### config.mk
export PLATFORM = ihp-sg13g2
export DESIGN_NAME = frame_slot_sched
export DESIGN_NICKNAME = d
export VERILOG_FILES = /design/src/rtl/frame_buffer_pkg.sv /design/src/rtl/frame_slot_sched_sat_cnt.sv /design/src/rtl/frame_slot_sched.sv
export SDC_FILE = /design/constraint.sdc
export NUM_CORES = 1
export LEC_CHECK = 0
export BUFFER_PORTS_ARGS = -buffer_cell sg13g2_buf_4
export CORE_AREA = 24 24 173 132
export DETAILED_ROUTE_END_ITERATION = 7
export DIE_AREA = 0 0 197 156
export HOLD_SLACK_MARGIN = 0.12
export PLACE_DENSITY = 0.76
export SYNTH_ARGS = -nofsm -noshare
export SYNTH_HDL_FRONTEND = slang
export SYNTH_SLANG_ARGS = --single-unit
export TNS_END_PERCENT = 10
### constraint.sdc
create_clock -name clk_i -period 1.6 [get_ports clk_i]
set_clock_uncertainty 0.15 [all_clocks]
set_input_delay 0.08 -clock clk_i [delete_from_list [all_inputs] [get_ports clk_i]]
set_output_delay 0.08 -clock clk_i [all_outputs]
set_load 0.02 [all_outputs]
### src/rtl/frame_buffer_pkg.sv
`default_nettype none
// ============================================================================
// Module      : frame_buffer_pkg
// Description : Shared types and helpers for the DDR frame-buffer block:
//               per-slot state encoding and the frame size in bytes.
// Revision    : 1.0 - initial release
// ============================================================================
package frame_buffer_pkg;

    // Life cycle of one frame slot in memory
    typedef enum logic [1:0] {
        FREE    = 2'd0,
        WRITING = 2'd1,
        READY   = 2'd2,
        READING = 2'd3
    } slot_state_t;

    // Bytes occupied by one frame: 4 pixels packed per 8-byte beat
    function automatic int unsigned frame_bytes(input int unsigned res_x,
                                                input int unsigned res_y);
        return ((res_x + 32'd3) / 32'd4) * 32'd8 * res_y;
    endfunction

endpackage
`default_nettype wire

### src/rtl/frame_slot_sched_sat_cnt.sv
`default_nettype none
// ============================================================================
// Module      : sat_cnt
// Description : Up-counter with increment enable that holds at all-ones.
// Revision    : 1.0 - initial release
// ============================================================================
module sat_cnt #(
    parameter int WIDTH = 16
) (
    input  logic             clk_i,
    input  logic             rst_i,
    input  logic             inc_i,
    output logic [WIDTH-1:0] cnt_o
);

    localparam logic [WIDTH-1:0] c_max = '1;

    logic [WIDTH-1:0] r_cnt;

    // Count enabled increments, stop at the maximum value
    always_ff @(posedge clk_i) begin
        if (!rst_i) begin
            r_cnt <= '0;
        end else if (inc_i && (r_cnt != c_max)) begin
            r_cnt <= r_cnt + 1'b1;
        end
    end

    assign cnt_o = r_cnt;

endmodule
`default_nettype wire

### src/rtl/frame_slot_sched.sv
`default_nettype none
// ============================================================================
// Module      : frame_slot_sched
// Description : Hands frame slots to the write and read DMA controllers so
//               they never share a slot; the reader always gets the newest
//               complete frame, with drops/repeats absorbing rate mismatch.
// Revision    : 1.0 - initial release
// ============================================================================
module frame_slot_sched
    import frame_buffer_pkg::*;
#(
    parameter int START_ADDR    = 0,
    parameter int FRAMES_AMOUNT = 3,
    parameter int FRAME_RES_X   = 1920,
    parameter int FRAME_RES_Y   = 1080,
    parameter int ADDR_WIDTH    = 32,
    parameter int CNT_WIDTH     = 16
) (
    input  logic                  clk_i,
    input  logic                  rst_i,
    input  logic                  wr_req_i,
    input  logic                  wr_done_i,
    output logic                  wr_grant_o,
    output logic [ADDR_WIDTH-1:0] wr_addr_o,
    input  logic                  rd_req_i,
    output logic                  rd_grant_o,
    output logic [ADDR_WIDTH-1:0] rd_addr_o,
    output logic                  rd_valid_o,
    output logic                  rd_new_o,
    output logic [CNT_WIDTH-1:0]  drop_cnt_o,
    output logic [CNT_WIDTH-1:0]  repeat_cnt_o,
    output logic [CNT_WIDTH-1:0]  abort_cnt_o
);

    localparam int                    c_idx_w = $clog2(FRAMES_AMOUNT);
    localparam logic [63:0]           c_bytes = 64'(frame_bytes(FRAME_RES_X, FRAME_RES_Y));
    localparam logic [ADDR_WIDTH-1:0] c_start = ADDR_WIDTH'(START_ADDR);

    if (FRAMES_AMOUNT < 3) begin : g_bad_frames_amount
        $error("frame_slot_sched: FRAMES_AMOUNT must be at least 3");
    end

    // Constant base address of every slot
    logic [ADDR_WIDTH-1:0] w_addr_tbl [FRAMES_AMOUNT];

    for (genvar gi = 0; gi < FRAMES_AMOUNT; gi++) begin : g_addr
        localparam logic [63:0] c_base = 64'(START_ADDR) + 64'(gi) * c_bytes;
        assign w_addr_tbl[gi] = c_base[ADDR_WIDTH-1:0];
    end

    slot_state_t          r_slot_st [FRAMES_AMOUNT];
    slot_state_t          w_slot_nxt [FRAMES_AMOUNT];
    logic [c_idx_w-1:0]   r_latest,  w_latest_nxt;
    logic                 r_wr_held, w_wr_held_nxt;
    logic [c_idx_w-1:0]   r_wr_idx,  w_wr_idx_nxt;
    logic                 r_rd_held, w_rd_held_nxt;
    logic [c_idx_w-1:0]   r_rd_idx,  w_rd_idx_nxt;
    logic                 w_rdy_found;
    logic [c_idx_w-1:0]   w_free_idx;
    logic                 w_rd_valid, w_rd_new;
    logic                 w_drop_inc, w_rep_inc, w_abort_inc;

    // Evaluate reader, write-done and write-request against the pre-cycle
    // slot states; the writer allocates from the post-done free set
    always_comb begin
        w_slot_nxt    = r_slot_st;
        w_latest_nxt  = r_latest;
        w_wr_held_nxt = r_wr_held;
        w_wr_idx_nxt  = r_wr_idx;
        w_rd_held_nxt = r_rd_held;
        w_rd_idx_nxt  = r_rd_idx;
        w_rdy_found   = 1'b0;
        w_free_idx    = '0;
        w_rd_valid    = 1'b0;
        w_rd_new      = 1'b0;
        w_drop_inc    = 1'b0;
        w_rep_inc     = 1'b0;
        w_abort_inc   = 1'b0;

        for (int i = 0; i < FRAMES_AMOUNT; i++) begin
            if (r_slot_st[i] == READY) begin
                w_rdy_found = 1'b1;
            end
        end

        // Reader: the READY slot is always the latest completed frame
        if (rd_req_i) begin
            if (w_rdy_found) begin
                w_slot_nxt[r_latest] = READING;
                if (r_rd_held) begin
                    w_slot_nxt[r_rd_idx] = FREE;
                end
                w_rd_held_nxt = 1'b1;
                w_rd_idx_nxt  = r_latest;
                w_rd_valid    = 1'b1;
                w_rd_new      = 1'b1;
            end else if (r_rd_held) begin
                w_rd_valid = 1'b1;
                w_rep_inc  = 1'b1;
            end
        end

        // Writer finished: publish the frame, discard an unread older one
        if (wr_done_i && r_wr_held) begin
            w_slot_nxt[r_wr_idx] = READY;
            w_latest_nxt         = r_wr_idx;
            w_wr_held_nxt        = 1'b0;
            if (w_rdy_found && !rd_req_i) begin
                w_slot_nxt[r_latest] = FREE;
                w_drop_inc           = 1'b1;
            end
        end

        // Lowest-index free slot after the updates above
        for (int i = FRAMES_AMOUNT - 1; i >= 0; i--) begin
            if (w_slot_nxt[i] == FREE) begin
                w_free_idx = c_idx_w'(i);
            end
        end

        // Writer start: re-grant an aborted slot or take a free one
        if (wr_req_i) begin
            if (w_wr_held_nxt) begin
                w_abort_inc = 1'b1;
            end else begin
                w_slot_nxt[w_free_idx] = WRITING;
                w_wr_held_nxt          = 1'b1;
                w_wr_idx_nxt           = w_free_idx;
            end
        end
    end

    // Slot bookkeeping and registered grant responses
    always_ff @(posedge clk_i) begin
        if (!rst_i) begin
            for (int i = 0; i < FRAMES_AMOUNT; i++) begin
                r_slot_st[i] <= FREE;
            end
            r_latest   <= '0;
            r_wr_held  <= 1'b0;
            r_wr_idx   <= '0;
            r_rd_held  <= 1'b0;
            r_rd_idx   <= '0;
            wr_grant_o <= 1'b0;
            wr_addr_o  <= c_start;
            rd_grant_o <= 1'b0;
            rd_addr_o  <= c_start;
            rd_valid_o <= 1'b0;
            rd_new_o   <= 1'b0;
        end else begin
            r_slot_st  <= w_slot_nxt;
            r_latest   <= w_latest_nxt;
            r_wr_held  <= w_wr_held_nxt;
            r_wr_idx   <= w_wr_idx_nxt;
            r_rd_held  <= w_rd_held_nxt;
            r_rd_idx   <= w_rd_idx_nxt;
            wr_grant_o <= wr_req_i;
            rd_grant_o <= rd_req_i;
            rd_valid_o <= w_rd_valid;
            rd_new_o   <= w_rd_new;
            if (wr_req_i) begin
                wr_addr_o <= w_addr_tbl[w_wr_idx_nxt];
            end
            if (w_rd_valid) begin
                rd_addr_o <= w_addr_tbl[w_rd_idx_nxt];
            end
        end
    end

    sat_cnt #(.WIDTH(CNT_WIDTH)) u_drop_cnt (
        .clk_i (clk_i),
        .rst_i (rst_i),
        .inc_i (w_drop_inc),
        .cnt_o (drop_cnt_o)
    );

    sat_cnt #(.WIDTH(CNT_WIDTH)) u_repeat_cnt (
        .clk_i (clk_i),
        .rst_i (rst_i),
        .inc_i (w_rep_inc),
        .cnt_o (repeat_cnt_o)
    );

    sat_cnt #(.WIDTH(CNT_WIDTH)) u_abort_cnt (
        .clk_i (clk_i),
        .rst_i (rst_i),
        .inc_i (w_abort_inc),
        .cnt_o (abort_cnt_o)
    );

endmodule
`default_nettype wire

==> metrics.txt, run 1 <==
Pins Over Slew Limit 0; Max-Slew Margin vs Limit 88.6%; clock share of power 43.1%; Setup-failing EPs final 2; Post-Layout Cell Count 643; CP cell instances nand2b_2 > nand3_1 > buf_1 > and3_1 > o21ai_1 > nand2_1 > o21ai_1 > a21o_1; Synth area leaders dfrbpq_1, buf_1, nor2_1; DIE WIDTH 197 um; tap cells 0; # IOs 121; Lkg Pwr 412 nW; PD cells 510 mW/mm^2; Primary FF master, synth dfrbpq_1; synth cell count leaders dfrbpq_1, buf_1, nor2_1; DR WL/cell 23.3 um; row count 27; Unique masters post-synth 33; gpl congestion 0.520; CP Data Arrival Time 1.63 ns; Crit path top cell by count o21ai_1; Die Area 0.0307 mm^2; Filler Cell Count 744; sw power 0.000848 W; Clock Sinks 72; Via-to-Cell Ratio 5.19; Post-DRT Antenna Nets 0; worst-path maximum fanout 4; vias after detailed routing 3,340; Reg power frac 50.6%; Metal2 Use GR 17.0%; leading area contributor after synthesis dfrbpq_1; GR Layer Usage Metal3 10.5%; FMAX 0.623 GHz; grt peak-use layer Metal2; count leader, synth dfrbpq_1; crit path capture type register; Syn. warnings 1; DRT iter0 DRCs 205; status finished with violations; cts bufs inserted 17; worst vdd ir 6.66 mV; flops & latches, synth 72; Final nets 642; detailed placement HPWL 12,000 um; Sw Ratio 17.1%; DP Cell Count 610; crit start category register; Tot Pwr 0.00495 W; CP Buf/Inv Count 1; DRC viols 0; chip height 156 um; htree depth 4; Area Growth Syn to Fin 35.9%; final WL 15,000 um; sequential area share after synthesis 49.4%; vias in the first global route 3,432; clock root buffer buf_8; share of post-route cells with drive strength above 1 17.1%; TritonRoute pass-1 iters 4; WS Path Type register to register; Fin. Hold Viols 0; first-pass GRT wire length 23,200 um; Metal4 Use GR 0%; TritonCTS clock tree done; failing checks max-fanout violations, negative setup slack; pins over their fanout limit 1; share of the synthesized area in the top cell type 49.4%; clk slew on worst S/H paths 0.03 ns; CP required 1.63 ns; Max-cap violations 0; setup TNS -0.00878 ns; worst stage delay on the critical path 0.21 ns; Tcrit/Tclk final 100%; Post-Syn Area per Cell 15.5 um^2; antenna violations before repair 0; total core area 0.0152 mm^2; cell area after synthesis 0.00714 mm^2; pin count of the biggest net entering global routing 17; P_int 0.00410 W; Comb pwr share 6.3%; Initial Utilization 47.0%; Hold Path Class register to register; Slew @ Worst Pin 0.285 ns; Worst path top cell family by delay simple AND/OR/NAND/NOR gates; IO buf count 78; total track usage 6.68%; Clock Tree Buf Depth 2; ANT cells 0; worst setup margin -0.00475 ns; Slowest cell on crit path o21ai_1; Gate Count Post-Synth 460; worst skew pair latency 0.30 ns; RSZ-0062 raised after global routing true; GRT overflow 0; Min Clock Period, post-route 1.60 ns
[cell families (layout without fill, tap and decap cells)]
kind of cell    count (synthesis)  count (layout)  synth area share [%]
simple gates                  207             207                  25.8
buf+inv                        82             153                  8.08
flops                          72              72                  49.4
compound gates                 56              56                  7.97
xor+xnor                       36              36                  7.32
mux                             5               5                  1.27
other cells                     2             114                 0.203
[tightest hold or removal path, cell delays in order (launching register included)]
cell,delay [ns]
dfrbpq_1,0.19
a21oi_1,0.05
nor2_1,0.03
[area by class of cell]
cell class	count	area [um^2]	area share [%]
flip-flops and latches	72	3530	36.4
multi-input cells	304	3040	31.3
repair buffers	115	1440	14.8
tie cells	114	827	8.53
clock buffers	17	749	7.72
inverters	13	70.8	0.729
clock inverters	8	43.5	0.449
[routing by layer]
layer / vias up / wire, um
Metal1: 1784 / -
Metal2: 1495 / 8300
Metal3: 61 / 6430
Metal4: 0 / 239
Metal5: - / 0
[what timing repair did]
| action | CTS | global route |
|---|---|---|
| hold endpoints to repair | 44 | 0 |
| resized for setup | 0 | 7 |
| hold buffers | 4 | 0 |
| setup endpoints to repair | 0 | 25 |
| setup buffers | 0 | 4 |
[registers in the layout (all words and copies together) (netlist names), 2 cells and up]
name	flops
u_abort_cnt.cnt_o	16
u_drop_cnt.cnt_o	16
u_repeat_cnt.cnt_o	16
r_slot_st	6
rd_addr_o	3
wr_addr_o	3
r_latest	2
r_rd_idx	2
r_wr_idx	2
[path summary, 6_finish.rpt]
| check | from | end | slack, ns | cells past startpoint |
|---|---|---|---|---|
| min reg2reg | u_repeat_cnt.cnt_o[15]$_SDFFE_PN0P_ | u_repeat_cnt.cnt_o[15]$_SDFFE_PN0P_ | 0.17 | 2 |
| min | u_repeat_cnt.cnt_o[15]$_SDFFE_PN0P_ | u_repeat_cnt.cnt_o[15]$_SDFFE_PN0P_ | 0.17 | 2 |
| max reg2reg | r_slot_st[0]$_SDFF_PN0_ | r_slot_st[4]$_SDFF_PN0_ | -0.005 | 8 |
| max | r_slot_st[0]$_SDFF_PN0_ | r_slot_st[4]$_SDFF_PN0_ | -0.005 | 8 |
[layout by cell type (no fill, tap or decap), drive strengths merged]
cell type and count:
a21oi 21, and2 27, and4 4, nand3 21, mux2 5, nand3b 3
nor4 2, dlygate4sd3 4, tielo 42, inv 21, buf 128, xnor2 18
o21ai 18, nand4 8, a22oi 7, nand2b 9, a221oi 4, or3 1
a21o 6, nor2b 13, xor2 18, tiehi 72, nand2 35, or2 3
dfrbpq 72, and3 13, nor2 57, nor3 11
[power by group through the flow]
stage | clock network (W) | registers, W | logic, W
6_report | 0.00214 | 0.00251 | 0.000310
4_1_cts | 0.00217 | 0.00251 | 0.000297
2_1_floorplan | 0 | 0.00253 | 0.000217
5_1_grt | 0.00225 | 0.00251 | 0.000338
3_5_place_dp | 0 | 0.00253 | 0.000289
3_3_place_gp | 0 | 0.00253 | 0.000284
[stage by stage]
step / hold slack (ns) / area, um^2 / utilization, % / setup slack [ns]
6_report: 0.166 / 9700 / 63.9 / -0.00475
5_1_grt: 0.184 / 9700 / 63.9 / -0.0765
4_1_cts: 0.159 / 9650 / 63.5 / 0.0216
3_5_place_dp: 0.120 / 8790 / 57.9 / 0.0331
3_3_place_gp: 0.114 / 8790 / 57.9 / 0.0778
2_1_floorplan: 0.0396 / 7950 / - / 0.0985
Note: power is estimated with default switching activity, not from simulation.
==> run 2: changes to the inputs <==
--- a/config.mk
+++ b/config.mk
@@ -7,6 +7,7 @@
 export LEC_CHECK = 0
 export BUFFER_PORTS_ARGS = -buffer_cell sg13g2_buf_4
 export CORE_AREA = 24 24 173 132
+export CTS_BUF_LIST = sg13g2_buf_8
 export DETAILED_ROUTE_END_ITERATION = 7
 export DIE_AREA = 0 0 197 156
 export HOLD_SLACK_MARGIN = 0.12
==> metrics.txt, run 2 (synthesis results as in run 1) <==
status finished with violations; failing checks max-fanout violations, negative setup slack; htree depth 4 (unchanged); Finished Core Util 61.6% (-2.3 points); # IOs 121 (unchanged); Min Clock Period, post-route 1.60 ns (-0.00442 ns); final WL 14,700 um (-2.1%); Reg power frac 61.1% (+10 points); total core area 0.0152 mm^2 (unchanged); commonest non-fill, non-tap cell in the layout buf_4; clk slew on worst S/H paths 0.03 ns (about the same); Slew @ Worst Pin 0.271 ns (-0.0138 ns); vias in the first global route 3,423 (-0.26%); crit path capture type register; ANT cells 0 (unchanged); DIE WIDTH 197 um (unchanged); DRT iter0 DRCs 179 (-13%); Sw Ratio 17.5% (+0.33 points); CP Data Arrival Time 1.53 ns (-0.10 ns); clock root buffer buf_8; share of post-route cells with drive strength above 1 17.1% (unchanged); clock share of power 31.3% (-12 points); P_int 0.00338 W (-18%); RR Startpoint r_slot_st[0]$_SDFF_PN0_; IO buf count 78 (unchanged); CP cell instances buf_4 > dlygate4sd3_1 > buf_1 > nand2_1 > nor2_1 > nand4_1 > buf_1 > nand2_1 > o21ai_1 > a221oi_1; DR WL/cell 22.8 um (-2.1%); row count 27 (unchanged); sw power 0.000716 W (-16%); cell area after layout 0.00935 mm^2 (-3.6%); RSZ-0062 raised after global routing true; Tcrit/Tclk final 100% (-0.28 points); Max-Slew Margin vs Limit 89.2% (+0.55 points); worst skew pair latency 0.23 ns (-0.07 ns); Min-Delay Endpoint u_repeat_cnt.cnt_o[15]$_SDFFE_PN0P_; reg2reg setup slack 0.02 ns (+0.02 ns); chip height 156 um (unchanged); worst hold stages 2 (unchanged); crit start category input port; Lkg Pwr 420 nW (+2.0%); tap cells 0 (unchanged); worst stage delay on the critical path 0.36 ns (+0.15 ns); vias after detailed routing 3,213 (-3.8%); worst vdd ir 4.47 mV (-33%); Slowest cell on crit path dlygate4sd3_1; first-pass GRT wire length 22,900 um (-1.4%); hold_sp u_repeat_cnt.cnt_o[15]$_SDFFE_PN0P_; DRC viols 0 (unchanged); WS Path Type input port to register; total track usage 6.54% (-0.14 points); FMAX 0.625 GHz (+0.28%); Clock Sinks 72 (unchanged); antenna violations before repair 0 (unchanged); Worst Reg-to-Reg Cells 8 (unchanged); CP required 1.53 ns (-0.10 ns); worst hold margin 0.166 ns (+0.000368 ns); Max-cap violations 0 (unchanged); gpl congestion 0.520 (unchanged); Fin. Hold Viols 0 (unchanged); detailed placement HPWL 12,000 um (unchanged); pins over their fanout limit 1 (unchanged); cts bufs inserted 17 (unchanged); Hold Path Class register to register; leading cell types in the layout, fill and taps excluded buf_4, dfrbpq_1, tiehi, nor2_1, tielo; register area 0.00353 mm^2 (-0.10%); Setup-failing EPs final 1 (-1); Filler Cell Count 779 (+4.7%); Post-DRT Antenna Nets 0 (unchanged); Initial Utilization 47.0% (unchanged); FF-to-FF End r_slot_st[4]$_SDFF_PN0_; Comb pwr share 7.6% (+1.3 points); Pins Over Slew Limit 0 (unchanged); Area Growth Syn to Fin 31.0%; Via-to-Cell Ratio 5.00 (-3.8%); Placed Area 0.00879 mm^2 (unchanged); TritonRoute pass-1 iters 4 (unchanged); combined area of the multi-input logic cells 0.00304 mm^2 (about the same); GRT overflow 0 (unchanged); worst-path maximum fanout 8 (+4); Final nets 642 (unchanged); setup TNS -0.000327 ns (+0.00846 ns); worst setup margin -0.000327 ns (+0.00442 ns); pin count of the biggest net entering global routing 17 (unchanged); TritonCTS clock tree done; Clock Tree Buf Depth 2 (unchanged); Die Area 0.0307 mm^2 (unchanged); PD cells 438 mW/mm^2 (-14%)
-- run 2: changes by cell type in the layout (fill, tap and decap cells not counted) --
| cell | change |
|---|---|
| nand2b_1 | +1 |
| nand2_2 | +1 |
| buf_1 | -2 |
| dfrbpq_1 | +2 |
| nand2_1 | -1 |
| buf_8 | +16 |
| nand2b_2 | -1 |
| dfrbpq_2 | -2 |
| buf_2 | +2 |
| buf_16 | -16 |
-- run 2: critical path: cells and delay by family --
kind,cells,cell delay [ns]
compound gates,2,0.30
buf+inv,4,0.71
simple gates,4,0.44
-- run 2: what timing repair did --
action | 4_1_cts | 5_1_grt
gates resized for setup | 0 | 6
hold buffers | 4 | 0
setup buffers | 0 | 4
endpoints found under the hold margin | 21 | 0
setup endpoints to repair | 0 | 27
-- run 2: through the flow --
step                setup WS [ns]  power, W  std cells
floorplan                  0.0985   0.00274        572
global placement           0.0778   0.00281        610
detailed placement         0.0331   0.00282        610
CTS                        0.0231   0.00412        639
global route              -0.0780   0.00425        643
finish                  -0.000327   0.00410        643
-- run 2: worst max path at each step --
stage,from,to,depth (start not counted)
finish,rd_req_i,r_slot_st[5]$_SDFF_PN0_,10
global route,r_slot_st[0]$_SDFF_PN0_,r_slot_st[4]$_SDFF_PN0_,8
CTS,wr_done_i,r_slot_st[4]$_SDFF_PN0_,9
detailed placement,u_drop_cnt.cnt_o[3]$_SDFFE_PN0P_,u_drop_cnt.cnt_o[14]$_SDFFE_PN0P_,7
global placement,u_drop_cnt.cnt_o[3]$_SDFFE_PN0P_,u_drop_cnt.cnt_o[14]$_SDFFE_PN0P_,7
floorplan,u_drop_cnt.cnt_o[2]$_SDFFE_PN0P_,u_drop_cnt.cnt_o[14]$_SDFFE_PN0P_,7
-- run 2: layout make-up --
type	count	share of cell area, %
Sequential cell	72	37.7
Clock buffer	17	4.29
Multi-Input combinational cell	304	32.5
Tie cell	114	8.85
Clock inverter	8	0.466
Timing Repair Buffer	115	15.4
Inverter	13	0.757
-- run 2: power groups by stage --
stage,sequential [W],combinational (W),clock (W)
after floorplan,0.00253,0.000217,0
after global placement,0.00253,0.000284,0
after detailed placement,0.00253,0.000289,0
after CTS,0.00250,0.000296,0.00132
after global routing,0.00251,0.000343,0.00140
final,0.00250,0.000313,0.00128
-- run 2: per-layer routing --
layer / wire, um / vias up / track usage, %
Metal1: - / 1780 / -
Metal2: 8090 / 1392 / 16.4
Metal3: 6370 / 41 / 10.5
Metal4: 208 / 0 / 0
Metal5: 0 / - / 0
==> run 3: changes to the inputs <==
--- a/config.mk
+++ b/config.mk
@@ -11,7 +11,7 @@
 export DETAILED_ROUTE_END_ITERATION = 7
 export DIE_AREA = 0 0 197 156
 export HOLD_SLACK_MARGIN = 0.12
-export PLACE_DENSITY = 0.76
+export PLACE_DENSITY = 0.79
 export SYNTH_ARGS = -nofsm -noshare
 export SYNTH_HDL_FRONTEND = slang
 export SYNTH_SLANG_ARGS = --single-unit
==> constraint.sdc (replaced) <==
create_clock -name clk_i -period 1.4 [get_ports clk_i]
set_clock_uncertainty 0.15 [all_clocks]
set_input_delay 0.07 -clock clk_i [delete_from_list [all_inputs] [get_ports clk_i]]
set_output_delay 0.07 -clock clk_i [all_outputs]
set_load 0.02 [all_outputs]
==> metrics.txt, run 3 (synthesis results as in run 1) <==
Worst path top cell family by delay compound AO/OA/AOI/OAI gates; FMAX 0.662 GHz; Slew @ Worst Pin 0.230 ns (-0.0417 ns); worst hold margin 0.143 ns (-0.0231 ns); total core area 0.0152 mm^2 (unchanged); cts bufs inserted 17 (unchanged); Clock Tree Buf Depth 2 (unchanged); worst-path maximum fanout 4 (-4); DRC viols 0 (unchanged); DR WL/cell 22.9 um (+0.28%); Lkg Pwr 380 nW (-9.6%); Tcrit/Tclk final 108%; DIE WIDTH 197 um (unchanged); failing checks max-fanout violations, negative setup slack; DRT iter0 DRCs 187 (+4.5%); Pins Over Slew Limit 0 (unchanged); pin count of the biggest net entering global routing 17 (unchanged); Max-cap violations 0 (unchanged); WS Path Type register to register; share of post-route cells with drive strength above 1 21.1% (+4.0 points); tap cells 0 (unchanged); commonest non-fill, non-tap cell in the layout buf_1; clk slew on worst S/H paths 0.03 ns (about the same); vias after detailed routing 3,627 (+13%); first-pass GRT wire length 25,200 um (+9.8%); TritonRoute pass-1 iters 4 (unchanged); Initial Utilization 47.0% (unchanged); PD cells 472 mW/mm^2 (+7.7%); gpl congestion 0.526 (+1.3%); pins over their fanout limit 1 (unchanged); worst stage delay on the critical path 0.20 ns (-0.16 ns); setup TNS -0.798 ns (-0.797 ns); final WL 16,600 um (+13%); Clock Sinks 72 (unchanged); detailed placement HPWL 12,700 um (+5.0%); worst vdd ir 14.4 mV (+220%); vias in the first global route 3,789 (+11%); CP Data Arrival Time 1.47 ns (-0.06 ns); ANT cells 0 (unchanged); Final nets 719 (+12%); Area Growth Syn to Fin 42.8%; worst hold stages 7 (+5); Min Clock Period, post-route 1.51 ns; Via-to-Cell Ratio 5.00 (about the same); Fin. Hold Viols 0 (unchanged); crit path capture type register; Die Area 0.0307 mm^2 (unchanged); clock root buffer buf_8; Hold Path Class input port to register; GRT overflow 0 (unchanged); row count 27 (unchanged); RSZ-0062 raised after global routing true; worst skew pair latency 0.23 ns (about the same); CP required 1.36 ns (-0.17 ns); Stages on worst setup path 9 (-1); # IOs 121 (unchanged); DP Cell Count 663 (+8.7%); status finished with violations; Post-Layout Cell Count 726 (+13%); total track usage 7.19% (+0.65 points); worst setup margin -0.111 ns (-0.111 ns); chip height 156 um (unchanged); Max-Slew Margin vs Limit 90.8% (+1.7 points); antenna violations before repair 0 (unchanged); cell area after layout 0.0102 mm^2 (+9.1%); Tot Pwr 0.00482 W (+17%); Setup-failing EPs final 24 (+23); IO buf count 78 (unchanged); Slowest cell on crit path o21ai_1; TritonCTS clock tree done; CP Buf/Inv Count 3 (-1); leading cell types in the layout, fill and taps excluded buf_1, buf_4, tiehi, dfrbpq_1, nor2_1; Placed Area 0.00921 mm^2 (+4.8%); crit start category register; Worst Reg-to-Reg Cells 9 (+1); CP cell instances nand2b_2 > buf_2 > buf_1 > a21o_1 > a22oi_1 > nand2_1 > o21ai_1 > buf_1 > o21ai_1; htree depth 4 (unchanged); Post-DRT Antenna Nets 0 (unchanged)
run 3: changes by cell type in the layout (fill, tap and decap cells not counted), sizes merged:
cell         change
inv              +6
buf             +65
dlygate4sd3     +12
run 3: stage by stage:
step | setup slack, ns | utilization [%]
2_1_floorplan | -0.0192 | -
3_3_place_gp | -0.0591 | 60.7
3_5_place_dp | -0.0963 | 60.7
4_1_cts | -0.0765 | 66.4
5_1_grt | -0.207 | 67.2
6_report | -0.111 | 67.2
run 3: routing by layer:
layer | share of wire (%) | vias up | global-route usage, % | wire length (um)
Metal3 | 42 | 72 | 11.0 | 7010
Metal5 | 0 | - | 0 | 0
Metal4 | 1.8 | 0 | 0 | 300
Metal2 | 56 | 1616 | 18.7 | 9280
Metal1 | - | 1939 | - | -
run 3: path summary, 6_finish.rpt:
kind / start / end / slack (ns)
worst max-delay path: r_slot_st[4]$_SDFF_PN0_ / wr_addr_o[21]$_SDFFE_PN0P_ / -0.11
worst min-delay path: wr_done_i / u_abort_cnt.cnt_o[2]$_SDFFE_PN0P_ / 0.14
worst max register to register: r_slot_st[4]$_SDFF_PN0_ / wr_addr_o[21]$_SDFFE_PN0P_ / -0.11
worst min register to register: u_repeat_cnt.cnt_o[15]$_SDFFE_PN0P_ / u_repeat_cnt.cnt_o[15]$_SDFFE_PN0P_ / 0.17
run 3: worst min-delay path, stage by stage:
cell     delay, ns
buf_4         0.08
nor2b_2       0.04
nand2_1       0.05
a21oi_2       0.04
and3_1        0.10
xnor2_1       0.07
nor2_1        0.03
run 3: power by group:
part           switching [W]  internal, W  total [W]
combinational       0.000260     0.000177   0.000437
sequential         0.0000214      0.00284    0.00286
clock               0.000605     0.000913    0.00152
total               0.000887      0.00393    0.00482
run 3: repair_timing:
action                     4_1_cts  5_1_grt
setup buffers                   12        4
hold buffers                    16        0
setup endpoints to repair       28       44
pin swaps                       21       19
hold endpoints to repair        32        0
resized for setup               14       24
run 3: final cells by class:
| cell class | count | area (um^2) |
|---|---|---|
| Fill cell | 733 | 4990 |
| Sequential cell | 72 | 3550 |
| Multi-Input combinational cell | 304 | 3130 |
| Timing Repair Buffer | 192 | 2140 |
| Tie cell | 114 | 827 |
| Clock buffer | 17 | 401 |
| Clock inverter | 14 | 76.2 |
| Inverter | 13 | 72.6 |
